### config.mk
export PLATFORM = asap7
export DESIGN_NAME = seg_scan_drv
export DESIGN_NICKNAME = d
export VERILOG_FILES = /design/src/rtl/seg_scan_drv.sv
export SDC_FILE = /design/constraint.sdc
export NUM_CORES = 1
export LEC_CHECK = 0
export ABC_AREA = 1
export BUFFER_PORTS_ARGS = -buffer_cell BUFx4_ASAP7_75t_R
export CAP_MARGIN = 5
export CORE_ASPECT_RATIO = 1.2
export CORE_UTILIZATION = 45
export CORNER = TC
export CTS_CLUSTER_DIAMETER = 20
export DETAILED_ROUTE_END_ITERATION = 10
export HOLD_SLACK_MARGIN = 8.0
export RECOVER_POWER = 100
export SLEW_MARGIN = 30
export SYNTH_ARGS = -nofsm -noshare
export SYNTH_HDL_FRONTEND = slang
export SYNTH_SLANG_ARGS = --single-unit
export TNS_END_PERCENT = 10
### constraint.sdc
# times in ps, capacitances in fF
create_clock -name clk -period 365 [get_ports clk]
set_input_delay 73 -clock clk [delete_from_list [all_inputs] [get_ports clk]]
set_output_delay 73 -clock clk [all_outputs]
set_load 0.5 [all_outputs]
### src/rtl/seg_scan_drv.sv
// seg_scan_drv: 4-digit common-anode 7-seg scanner, frame-synchronous loads.
// Optional SEG_LZ_BLANK_EN blanks leading zero digits (rightmost always shown).
module seg_scan_drv #(
  parameter int unsigned CLK_HZ    = 100000000,
  parameter int unsigned DIGIT_HZ  = 1000,
  parameter int unsigned GUARD_CYC = 16
) (
  input  logic        clk,
  input  logic        rst,
  input  logic [15:0] din,
  input  logic [3:0]  dp_in,
  input  logic        load,
  input  logic        en,
  output logic [3:0]  an,
  output logic [6:0]  seg,
  output logic        dp,
  output logic        frame_tick,
  output logic        upd_ack
);

  localparam int unsigned DWELL = CLK_HZ / DIGIT_HZ;
  localparam int unsigned CW    = (DWELL > 2) ? $clog2(DWELL) : 1;
  localparam logic [CW-1:0] LAST  = CW'(DWELL - 1);
  localparam logic [CW-1:0] GUARD = CW'(GUARD_CYC);

  logic [CW-1:0] cnt;
  logic [1:0]    idx;
  logic          last_cyc;
  logic          boundary;

  logic [15:0] disp_val;
  logic [3:0]  disp_dp;
  logic [15:0] sh_val;
  logic [3:0]  sh_dp;
  logic        pending;

  logic [3:0]  an_sel;
  logic [3:0]  nib;
  logic        dp_bit;
  logic        blank;
  logic        lit;

  function automatic logic [6:0] hex7(input logic [3:0] n);
    logic [6:0] s;
    s = 7'b1111111;
    case (n)
      4'h0: s = 7'b1000000;
      4'h1: s = 7'b1111001;
      4'h2: s = 7'b0100100;
      4'h3: s = 7'b0110000;
      4'h4: s = 7'b0011001;
      4'h5: s = 7'b0010010;
      4'h6: s = 7'b0000010;
      4'h7: s = 7'b1111000;
      4'h8: s = 7'b0000000;
      4'h9: s = 7'b0010000;
      4'hA: s = 7'b0001000;
      4'hB: s = 7'b0000011;
      4'hC: s = 7'b1000110;
      4'hD: s = 7'b0100001;
      4'hE: s = 7'b0000110;
      4'hF: s = 7'b0001110;
      default: s = 7'b1111111;
    endcase
    return s;
  endfunction

  assign last_cyc = (cnt == LAST);
  assign boundary = last_cyc && (idx == 2'd3);

  always_ff @(posedge clk or negedge rst) begin
    if (!rst) begin
      cnt <= '0;
      idx <= 2'd0;
    end else if (last_cyc) begin
      cnt <= '0;
      idx <= idx + 2'd1;
    end else begin
      cnt <= cnt + CW'(1);
    end
  end

  // A load landing on the boundary goes straight to the display.
  always_ff @(posedge clk or negedge rst) begin
    if (!rst) begin
      disp_val   <= 16'h0000;
      disp_dp    <= 4'b0000;
      sh_val     <= 16'h0000;
      sh_dp      <= 4'b0000;
      pending    <= 1'b0;
      upd_ack    <= 1'b0;
      frame_tick <= 1'b0;
    end else begin
      frame_tick <= boundary;
      upd_ack    <= 1'b0;
      if (boundary) begin
        pending <= 1'b0;
        if (load) begin
          disp_val <= din;
          disp_dp  <= dp_in;
          upd_ack  <= 1'b1;
        end else if (pending) begin
          disp_val <= sh_val;
          disp_dp  <= sh_dp;
          upd_ack  <= 1'b1;
        end
      end else if (load) begin
        sh_val  <= din;
        sh_dp   <= dp_in;
        pending <= 1'b1;
      end
    end
  end

  always_comb begin
    an_sel = 4'b1111;
    nib    = 4'h0;
    dp_bit = 1'b0;
    unique case (idx)
      2'd0: begin
        an_sel = 4'b0111;
        nib    = disp_val[15:12];
        dp_bit = disp_dp[3];
      end
      2'd1: begin
        an_sel = 4'b1011;
        nib    = disp_val[11:8];
        dp_bit = disp_dp[2];
      end
      2'd2: begin
        an_sel = 4'b1101;
        nib    = disp_val[7:4];
        dp_bit = disp_dp[1];
      end
      2'd3: begin
        an_sel = 4'b1110;
        nib    = disp_val[3:0];
        dp_bit = disp_dp[0];
      end
      default: begin
        an_sel = 4'b1111;
      end
    endcase
  end

`ifdef SEG_LZ_BLANK_EN
  always_comb begin
    blank = 1'b0;
    unique case (idx)
      2'd0: blank = (disp_val[15:12] == 4'h0);
      2'd1: blank = (disp_val[15:8] == 8'h00);
      2'd2: blank = (disp_val[15:4] == 12'h000);
      2'd3: blank = 1'b0;
      default: blank = 1'b0;
    endcase
  end
`else
  assign blank = 1'b0;
`endif

  assign lit = en && (cnt >= GUARD);

  always_ff @(posedge clk or negedge rst) begin
    if (!rst) begin
      an  <= 4'b1111;
      seg <= 7'b1111111;
      dp  <= 1'b1;
    end else begin
      an  <= lit ? an_sel : 4'b1111;
      seg <= blank ? 7'b1111111 : hex7(nib);
      dp  <= ~dp_bit;
    end
  end

endmodule

==> results of run 1 <==
layout make-up:
type | count | share of cell area
multi-input cells | 324 | 0.4433
flip-flops and latches | 74 | 0.3514
repair buffers | 47 | 0.05918
inverters | 80 | 0.04457
tie cells | 74 | 0.04055
well taps | 100 | 0.03653
clock buffers | 15 | 0.02447
stage by stage:
step | instance area (um2) | setup WS (ps) | hold slack [ps] | cells | util
after floorplan | 72.97 | 91.88 | 46.33 | 573 | -
after global placement | 78.25 | 49.82 | 55.61 | 699 | 0.5111
after detailed placement | 78.25 | 45.73 | 56.87 | 699 | 0.5111
after CTS | 80.20 | 42.45 | 31.66 | 714 | 0.5239
after global routing | 79.83 | 15.20 | 29.22 | 714 | 0.5214
final | 79.83 | 27.50 | 35.06 | 714 | 0.5214
power groups by stage:
stage	Clock [uW]	Combinational (uW)	Sequential, uW
after floorplan	0	34.6	169
after global placement	0	49.5	170
after detailed placement	0	49.6	170
after CTS	184	49.9	165
after global routing	191	52.6	165
final	179	49.1	165
how the worst max path moves through the flow:
stage            from          to  slack [ps]  depth (start not counted)
2_1_floorplan  cnt[4]    sh_dp[0]          92                          8
3_3_place_gp   cnt[7]  sh_val[13]          50                          8
3_5_place_dp   idx[1]      seg[0]          46                          8
4_1_cts        idx[1]      seg[0]          42                          8
5_1_grt        idx[1]      seg[0]          15                          8
6_report       idx[1]      seg[0]          27                          8
registers in the layout, summed over array words and instances, names as in the netlist:
register    flops
frame_tick      1
sh_dp           4
upd_ack         1
cnt            17
disp_val       16
dp              1
sh_val         16
an              4
disp_dp         4
pending         1
idx             2
seg             7
cell usage after synthesis, types with 2 or more instances:
master	n	area [um2]
OR3x1_ASAP7_75t_R	4	0.3499
AND2x2_ASAP7_75t_R	6	0.5249
NOR3x1_ASAP7_75t_R	36	5.774
BUFx5_ASAP7_75t_R	2	0.2333
NAND2x1_ASAP7_75t_R	91	7.961
AND3x1_ASAP7_75t_R	5	0.4374
NAND2x2_ASAP7_75t_R	7	1.021
XOR2x2_ASAP7_75t_R	10	1.604
OA21x2_ASAP7_75t_R	6	0.6124
AOI21x1_ASAP7_75t_R	24	2.799
DFFASRHQNx1_ASAP7_75t_R	74	28.05
NAND3x1_ASAP7_75t_R	14	2.245
BUFx6f_ASAP7_75t_R	6	0.8748
NOR2x2_ASAP7_75t_R	16	2.333
INVx2_ASAP7_75t_R	4	0.2333
BUFx3_ASAP7_75t_R	2	0.1750
OAI21x1_ASAP7_75t_R	9	1.050
AO21x1_ASAP7_75t_R	22	1.925
NOR2x1_ASAP7_75t_R	67	5.861
BUFx2_ASAP7_75t_R	9	0.6561
INVx1_ASAP7_75t_R	75	3.281
BUFx12f_ASAP7_75t_R	2	0.5249
cells by family after synthesis:
kind of cell              after synthesis
xor gates and xnor gates               11
buffers and inverters                 101
and+or+nand+nor                       249
other                                   1
AOI/OAI and AO/OA                      64
DFF                                    74
layer usage:
layer / share of wire / global-route usage
M7: 0 / 0
M4: 0.045 / 0.02138
M2: 0.40 / 0.1462
M3: 0.53 / 0.1457
M5: 0.030 / 0.02719
M6: 0 / 0
worst min-delay path: cells and delay by family:
| kind | cells | cell delay [ps] |
|---|---|---|
| buffers and inverters | 1 | 22 |
| and+or+nand+nor | 2 | 20 |
==> implementation parameters, run 1 <==
Parameter                              Value

Hold path
  Start point of the worst hold path ... din[2]
  Cell count of the worst hold path ... 3
  Worst min-delay path endpoint ... sh_val[2]
  Hold Crit Class ... primary input to flip-flop

Route
  Via count of the routed design ... roughly 4100
  Detailed-routing iteration count for the pre-antenna-repair pass ... 3
  WL M4 ... around 50 um
  Routed length on M2 ... around 430 um
  Routed wl M3 ... around 570 um
  Number of vias per cell after detailed routing ... about 5.8
  # DRC ... 0
  Average detailed-routed wire length per instance ... roughly 1.5 um
  Initial DRC count ... about 40
  Post-detailed-route count of antenna-violating nets ... 0
  Sum of routed wire length over all layers ... 1089 um

Pwr
  Sequential share of power ... 0.419
  Fraction of power spent switching nets ... 0.2933
  Switching power ... around 120 uW
  Clock share of power ... 0.456
  Power density over the cells ... around 4900 nW/um2
  Final Total Pwr ... 393.6 uW
  Share of total power in combinational logic ... 0.125
  Leak Pwr ... around 0.058 uW
  Largest vdd supply drop ... 1.575 mV
  Pint ... about 280 uW

Worst setup path
  Cell family with the largest share of critical-path delay ... flip-flops
  CP max FO ... 9
  Startpoint type of the worst setup path ... flip-flop
  CP Buf/Inv Count ... 2
  Setup Crit Path Kind ... flip-flop to flip-flop
  FF-to-FF path depth ... 8
  Data required, critical path ... just over 400 ps
  Cells traversed along the worst timing path ... INVx1 > NOR3x1 > NOR2x1 > NAND2x2 > INVx2 > OA21x2 > NAND2x1 > NAND2x1
  FF-to-FF Start ... idx[1]
  Maximum cell stage delay along the critical path ... around 97 ps
  Cell type of the slowest stage on the worst timing path ... DFFASRHQNx1_ASAP7_75t_R
  CP Data Arrival Time ... roughly 380 ps
  Critical path capture point type ... flip-flop
  Endpoint of the lowest-slack register-to-register path ... seg[0]
  Most prevalent standard cell on the critical path ... NAND2x1_ASAP7_75t_R
  Worst reg-to-reg setup slack ... 27 ps

Synthesis
  Asr flop ratio synth ... 1.000
  Synthesized area per cell ... 0.1396 um2
  Primary FF master, synth ... DFFASRHQNx1_ASAP7_75t_R
  Dominant combinational cell family by area after synthesis ... simple AND/OR/NAND/NOR gates
  Synthesized flop and latch total ... 74
  Xor and xnor fraction of the mapped netlist area ... 0.02528
  Synthesized instance count ... 500
  Area fraction in and, or, nand and nor cells after synthesis ... 0.3870
  Complex-gate fraction of the synthesized area ... 0.09841
  YS warnings ... 1
  Netlist area before placement ... between 60 and 70 um2
  Sequential element share of the synthesized area ... 0.4020
  Distinct cell type count after synthesis ... 31
  Adder and majority cell fraction of the synthesized area ... 0

Clock network
  Worst-skew pair later-pin latency ... between 60 and 70 ps
  CTS HTree Levels ... 3
  Max Root-Sink Buffers ... 2
  Cells resized by post-CTS repair ... 0
  TritonCTS Buffers ... 9
  Quantity of hold-fixing buffers added after cts ... 0
  Root buffer selected by CTS ... BUFx4_ASAP7_75t_R
  TritonCTS clock tree ... done
  Number of clock sinks seen by CTS ... 74
  CTS clk-pin slew, worst paths ... roughly 23 ps
  Post-CTS setup buffers ... 0

Floorplanning
  Die span in y ... about 16 um
  Floorplan Core Area ... approximately 150 um2
  Top-level I/O count ... 38
  Overall die width ... roughly 13 um
  Die Footprint ... 209.1 um2
  Number of cell rows ... 50
  Initial cell density of the core ... 0.4558

Final layout
  Signed area change from the synthesized netlist to the final layout ... 14.40%
  Area of the multi-input gates ... approximately 35 um2
  Proportion of layout cells with a drive suffix above 1 ... 0.1808
  Leading cell type in the layout, fill and taps excluded ... NAND2x1_ASAP7_75t_R
  Total number of nets in the final design ... between 600 and 700
  Fill cell count ... around 860
  Top library cells by usage in the layout, fill and taps aside ... NAND2x1_ASAP7_75t_R, INVx1_ASAP7_75t_R, DFFASRHQNx1_ASAP7_75t_R, TIEHIx1_ASAP7_75t_R, NOR2x1_ASAP7_75t_R
  Sequential cell area in the final layout ... 28.05 um2
  ANT cells ... 0

Timing
  Total negative setup slack ... 0 ps
  Relative slew slack ... 0.2412
  Share of the clock period used by the worst path after layout ... 0.9247
  Setup repair after global routing missed its margin ... false
  Final-report setup violation count ... 0
  Transition at the pin with the smallest max-transition slack ... between 200 and 250 ps
  Number of max-slew violations in the final report ... 0
  Number of hold-slack violations in the final timing report ... 0
  Setup Skew ... a little under 5 ps
  Timing-limited maximum frequency ... between 2000 and 3000 MHz
  Minimum period implied by the final worst setup slack ... between 300 and 400 ps

GRT
  Number of global-route vias before repair ... approximately 4100
  First-pass GRT wire length ... about 1900 um
  GRT Util Overall ... 0.06973
  Largest net degree at the start of global routing ... 47
  Grt total ovfl ... 0

Place
  Routability Congestion ... roughly 0.56
  Total of buffers placed on input and output ports ... 37
  Post-detailed-placement half-perimeter wirelength ... 819.3 um

Job
  Number of maximum-capacitance constraint violations ... 0

Outcome
  Result of the run ... completed
No activity file was read; power rests on OpenSTA's default activity.
==> inputs of run 2 (changes only) <==
Settings changed: RECOVER_POWER 100 to not set.
==> implementation parameters, run 2 (synthesized netlist as in run 1, its figures left out) <==
Parameter                              Value

Final layout
  Top Registers ... cnt: 17 flops, disp_val: 16 flops, sh_val: 16 flops
  Top library cells by usage in the layout, fill and taps aside ... NAND2x1_ASAP7_75t_R, INVx1_ASAP7_75t_R, DFFASRHQNx1_ASAP7_75t_R, TIEHIx1_ASAP7_75t_R, NOR2x1_ASAP7_75t_R
  Register with the most flip-flops ... cnt
  ANT cells ... 0
  Fill cell count ... around 860
  Total number of nets in the final design ... between 600 and 700
  Leading cell type in the layout, fill and taps excluded ... NAND2x1_ASAP7_75t_R
  Final standard cell area without fillers ... ~80 um2
  Flip-flop count of the largest register after layout ... 17
  Proportion of layout cells with a drive suffix above 1 ... 0.1873
  Signed area change from the synthesized netlist to the final layout ... 14.94%

Floorplanning
  Top-level I/O count ... 38
  Initial cell density of the core ... 0.4558
  Overall die width ... 13.37 um
  Number of cell rows ... 50
  Die Footprint ... between 200 and 250 um2
  Die span in y ... 15.64 um
  Floorplan Core Area ... around 150 um2

Route
  Average detailed-routed wire length per instance ... 1.524 um
  Post-detailed-route count of antenna-violating nets ... 0
  Routed length on M2 ... ~430 um
  Initial DRC count ... 35
  Via count of the routed design ... 4120
  # DRC ... 0
  Sum of routed wire length over all layers ... ~1100 um
  Detailed-routing iteration count for the pre-antenna-repair pass ... 3
  Routed wl M3 ... ~570 um
  WL M4 ... approximately 50 um
  Number of vias per cell after detailed routing ... 5.770

GRT
  Number of global-route vias before repair ... between 4000 and 5000
  GRT Util Overall ... 0.06973
  Grt total ovfl ... 0
  Largest net degree at the start of global routing ... 47
  First-pass GRT wire length ... roughly 1900 um

Clock network
  CTS clk-pin slew, worst paths ... around 21 ps
  Post-CTS setup buffers ... 0
  CTS HTree Levels ... 3
  Worst-skew pair later-pin latency ... between 60 and 70 ps
  TritonCTS clock tree ... done
  Root buffer selected by CTS ... BUFx4_ASAP7_75t_R
  Number of clock sinks seen by CTS ... 74
  Cells resized by post-CTS repair ... 0
  TritonCTS Buffers ... 9
  Quantity of hold-fixing buffers added after cts ... 0
  Max Root-Sink Buffers ... 2

Worst setup path
  Setup Crit Path Kind ... flip-flop to flip-flop
  Critical path capture point type ... flip-flop
  Data required, critical path ... about 400 ps
  CP Data Arrival Time ... between 300 and 400 ps
  Cell type of the slowest stage on the worst timing path ... DFFASRHQNx1_ASAP7_75t_R
  CP max FO ... 20
  Maximum cell stage delay along the critical path ... between 70 and 80 ps
  Cells traversed along the worst timing path ... INVx2 > AND3x1 > AND2x2 > NAND2x2 > OAI21x1 > BUFx3 > NAND2x1 > NAND2x1
  Startpoint type of the worst setup path ... flip-flop
  Most prevalent standard cell on the critical path ... NAND2x1_ASAP7_75t_R

Hold path
  Hold Crit Class ... primary input to async pin

Timing
  Final-report setup violation count ... 0
  Setup Skew ... between 4 and 5 ps
  Number of hold-slack violations in the final timing report ... 0
  Timing-limited maximum frequency ... 3090 MHz
  Minimum period implied by the final worst setup slack ... 323.6 ps
  Setup repair after global routing missed its margin ... false
  Transition at the pin with the smallest max-transition slack ... ~150 ps
  Share of the clock period used by the worst path after layout ... 0.8865
  Relative slew slack ... 0.5371
  Number of max-slew violations in the final report ... 0
  Total negative setup slack ... 0 ps

Place
  Post-detailed-placement half-perimeter wirelength ... between 800 and 900 um
  Total of buffers placed on input and output ports ... 37
  Routability Congestion ... ~0.56
  Standard cell area after detailed placement ... 78.25 um2

Pwr
  Power density over the cells ... between 4000 and 5000 nW/um2
  Leak Pwr ... about 0.058 uW
  Largest vdd supply drop ... ~1.6 mV

Outcome
  Result of the run ... completed

Job
  Number of maximum-capacitance constraint violations ... 0
run 2: changes by cell type in the layout (fill, tap and decap cells not counted):
cell	previous run	this run
NOR2x1_ASAP7_75t_R	69	67
NAND3x1_ASAP7_75t_R	15	14
BUFx2_ASAP7_75t_R	3	1
BUFx6f_ASAP7_75t_R	2	3
NOR2x2_ASAP7_75t_R	14	16
INVx3_ASAP7_75t_R	0	1
INVx1_ASAP7_75t_R	76	75
NAND3x2_ASAP7_75t_R	0	1
BUFx4_ASAP7_75t_R	45	46
run 2: report_power, final:
part | internal [uW] | total (uW) | switching (uW)
clock network | 99.3 | 179 | 80.0
registers | 161 | 165 | 4.27
logic | 18.4 | 49.5 | 31.1
run 2: per-stage QoR:
stage / total power (uW) / setup slack, ps / cells / utilization / hold slack, ps
detailed placement: 219.4 / 45.73 / 699 / 0.5111 / 56.87
finish: 393.8 / 41.41 / 714 / 0.5239 / 32.42
floorplan: 203.9 / 91.88 / 573 / - / 46.33
CTS: 399.1 / 42.45 / 714 / 0.5239 / 31.66
global route: 409.2 / 29.49 / 714 / 0.5239 / 29.22
global placement: 219.1 / 49.82 / 699 / 0.5111 / 55.61
run 2: final cells by class:
| cell class | count | area (um2) | share of cell area |
|---|---|---|---|
| well taps | 100 | 2.916 | 0.03636 |
| flip-flops and latches | 74 | 28.05 | 0.3498 |
| repair buffers | 47 | 4.826 | 0.06017 |
| multi-input cells | 324 | 35.63 | 0.4443 |
| inverters | 80 | 3.587 | 0.04472 |
| tie cells | 74 | 3.237 | 0.04036 |
| clock buffers | 15 | 1.954 | 0.02436 |
run 2: worst paths after layout:
| path | to | cells past startpoint | slack (ps) | startpoint |
|---|---|---|---|---|
| max in group asynchronous | sh_dp[3] | 2 | 256 | rst |
| max | sh_val[8] | 8 | 41 | cnt[7] |
| min in group clk | sh_val[2] | 3 | 35 | din[2] |
| max reg2reg | sh_val[8] | 8 | 41 | cnt[7] |
| min reg2reg | cnt[0] | 0 | 60 | cnt[0] |
| min | cnt[0] | 1 | 32 | rst |
run 2: routing by layer:
layer  global-route usage  part of all wire
M6                      0                 0
M2                 0.1462              0.40
M3                 0.1457              0.53
M4                0.02138             0.046
M5                0.02719             0.030
M7                      0                 0
run 2: critical path, delay by kind of cell, from the launching register on:
family	cells	cell delay, ps
compound gates	1	18
buf+inv	2	74
flops	1	76
simple gates	5	126
==> inputs of run 3 (changes only) <==
Settings changed: REMOVE_ABC_BUFFERS set to 1.
==> implementation parameters, run 3 (synthesized netlist as in run 1, its figures left out) <==
Parameter                              Value

Final layout
  Final standard cell area without fillers ... 80.26 um2
  Sequential cell area in the final layout ... about 28 um2
  Fill cell count ... approximately 840
  Top library cells by usage in the layout, fill and taps aside ... NAND2x1_ASAP7_75t_R, INVx1_ASAP7_75t_R, DFFASRHQNx1_ASAP7_75t_R, TIEHIx1_ASAP7_75t_R, NOR2x1_ASAP7_75t_R
  Flip-flop count of the largest register after layout ... 17
  Area of the multi-input gates ... about 36 um2
  Register with the most flip-flops ... cnt
  Proportion of layout cells with a drive suffix above 1 ... 0.1899
  Leading cell type in the layout, fill and taps excluded ... NAND2x1_ASAP7_75t_R
  ANT cells ... 0
  Signed area change from the synthesized netlist to the final layout ... 15.02%
  Top Registers ... cnt: 17 flops, disp_val: 16 flops, sh_val: 16 flops
  Total number of nets in the final design ... roughly 640

Timing
  Setup Skew ... ~4.5 ps
  Final-report setup violation count ... 0
  Number of hold-slack violations in the final timing report ... 0
  Setup repair after global routing missed its margin ... false
  Minimum period implied by the final worst setup slack ... around 320 ps
  Share of the clock period used by the worst path after layout ... 0.8805
  Timing-limited maximum frequency ... between 3000 and 4000 MHz
  Number of max-slew violations in the final report ... 0
  Setup slack of the critical path after layout ... 43.63 ps
  Transition at the pin with the smallest max-transition slack ... 151.8 ps
  Relative slew slack ... 0.5257

Pwr
  Leak Pwr ... between 0.05 and 0.06 uW
  Clock share of power ... 0.464
  Fraction of power spent switching nets ... 0.3044
  Share of total power in combinational logic ... 0.124
  Switching power ... 121.6 uW
  Sequential share of power ... 0.413
  Power density over the cells ... approximately 5000 nW/um2
  Pint ... approximately 280 uW
  Largest vdd supply drop ... 2.037 mV

Floorplanning
  Overall die width ... around 13 um
  Initial cell density of the core ... 0.4558
  Die span in y ... approximately 16 um
  Floorplan Core Area ... about 150 um2
  Top-level I/O count ... 38
  Die Footprint ... approximately 210 um2
  Number of cell rows ... 50

Clock network
  CTS HTree Levels ... 3
  Worst-skew pair later-pin latency ... 64 ps
  TritonCTS clock tree ... done
  Post-CTS setup buffers ... 0
  Number of clock sinks seen by CTS ... 74
  TritonCTS Buffers ... 9
  Root buffer selected by CTS ... BUFx4_ASAP7_75t_R
  CTS clk-pin slew, worst paths ... between 20 and 25 ps
  Cells resized by post-CTS repair ... 0
  Max Root-Sink Buffers ... 2
  Quantity of hold-fixing buffers added after cts ... 0

GRT
  Number of global-route vias before repair ... ~4200
  First-pass GRT wire length ... slightly below 2000 um
  GRT Util Overall ... 0.07157
  Largest net degree at the start of global routing ... 54
  Grt total ovfl ... 0

Route
  Post-detailed-route count of antenna-violating nets ... 0
  Initial DRC count ... 86
  Routed length on M2 ... 456 um
  Routed wl M3 ... approximately 560 um
  Average detailed-routed wire length per instance ... roughly 1.6 um
  Detailed-routing iteration count for the pre-antenna-repair pass ... 3
  Via count of the routed design ... around 4200
  WL M4 ... ~57 um
  Number of vias per cell after detailed routing ... approximately 5.9
  # DRC ... 0
  Sum of routed wire length over all layers ... between 1000 and 1500 um

Worst setup path
  Setup Crit Path Kind ... flip-flop to flip-flop
  CP Data Arrival Time ... 379 ps
  Data required, critical path ... roughly 420 ps
  Startpoint type of the worst setup path ... flip-flop
  CP max FO ... 20
  Critical path capture point type ... flip-flop

Place
  Routability Congestion ... 0.5421
  Post-detailed-placement half-perimeter wirelength ... about 800 um
  Worst setup slack before clock tree synthesis ... a little under 50 ps
  Total of buffers placed on input and output ports ... 37
  Standard cell area after detailed placement ... a little under 80 um2

Outcome
  Result of the run ... completed

Job
  Number of maximum-capacitance constraint violations ... 0

Hold path
  Hold Crit Class ... primary input to async pin
run 3: cell count changes in the layout (fill, tap and decap cells not counted), sizes merged:
| cell | delta |
|---|---|
| INV | +2 |
run 3: cell type report:
class                   instances  share of cell area
multi-input cells             324              0.4440
flip-flops and latches         74              0.3495
repair buffers                 48             0.05976
inverters                      80             0.04469
tie cells                      74             0.04033
well taps                     100             0.03633
clock buffers                  14             0.02343
clock inverters                 2            0.001998
run 3: routing by layer:
layer | vias up | global-route usage | share of wire
M1 | 1679 | - | -
M2 | 2361 | 0.1576 | 0.41
M3 | 122 | 0.1464 | 0.51
M4 | 27 | 0.01851 | 0.051
M5 | 0 | 0.02759 | 0.031
M6 | 0 | 0 | 0
M7 | - | 0 | 0
run 3: final timing paths:
path,slack [ps],start,cells past startpoint,to
max,44,cnt[12],8,disp_val[12]
min,32,rst,1,frame_tick
max reg2reg,44,cnt[12],8,disp_val[12]
min reg2reg,58,cnt[0],0,cnt[0]
max in group asynchronous,240,rst,2,disp_val[9]
min in group clk,35,din[8],3,sh_val[8]
run 3: critical path: stages, from the launching register on:
cell	delay (ps)
DFFASRHQNx1_ASAP7_75t_R	82
NAND2x2_ASAP7_75t_R	25
NOR2x2_ASAP7_75t_R	18
NAND2x1_ASAP7_75t_R	21
NOR2x2_ASAP7_75t_R	18
NAND2x2_ASAP7_75t_R	35
NOR2x2_ASAP7_75t_R	55
AOI21x1_ASAP7_75t_R	32
NOR2x2_ASAP7_75t_R	16
run 3: power by group through the flow:
stage               clock network [uW]  registers, uW  logic (uW)
global placement                     0            170        49.0
detailed placement                   0            170        49.4
finish                             185            165        49.4
CTS                                189            165        49.6
global route                       196            165        52.8
floorplan                            0            169        30.6
run 3: stage by stage:
stage | setup TNS [ps] | hold slack [ps] | instances | power, uW | utilization
after floorplan | -1755 | 46.33 | 552 | 200.0 | -
after global placement | 0 | 55.47 | 700 | 218.7 | 0.5110
after detailed placement | 0 | 55.94 | 700 | 219.2 | 0.5110
after CTS | 0 | 31.97 | 716 | 403.7 | 0.5243
after global routing | 0 | 30.02 | 716 | 414.2 | 0.5243
final | 0 | 32.23 | 716 | 399.5 | 0.5243
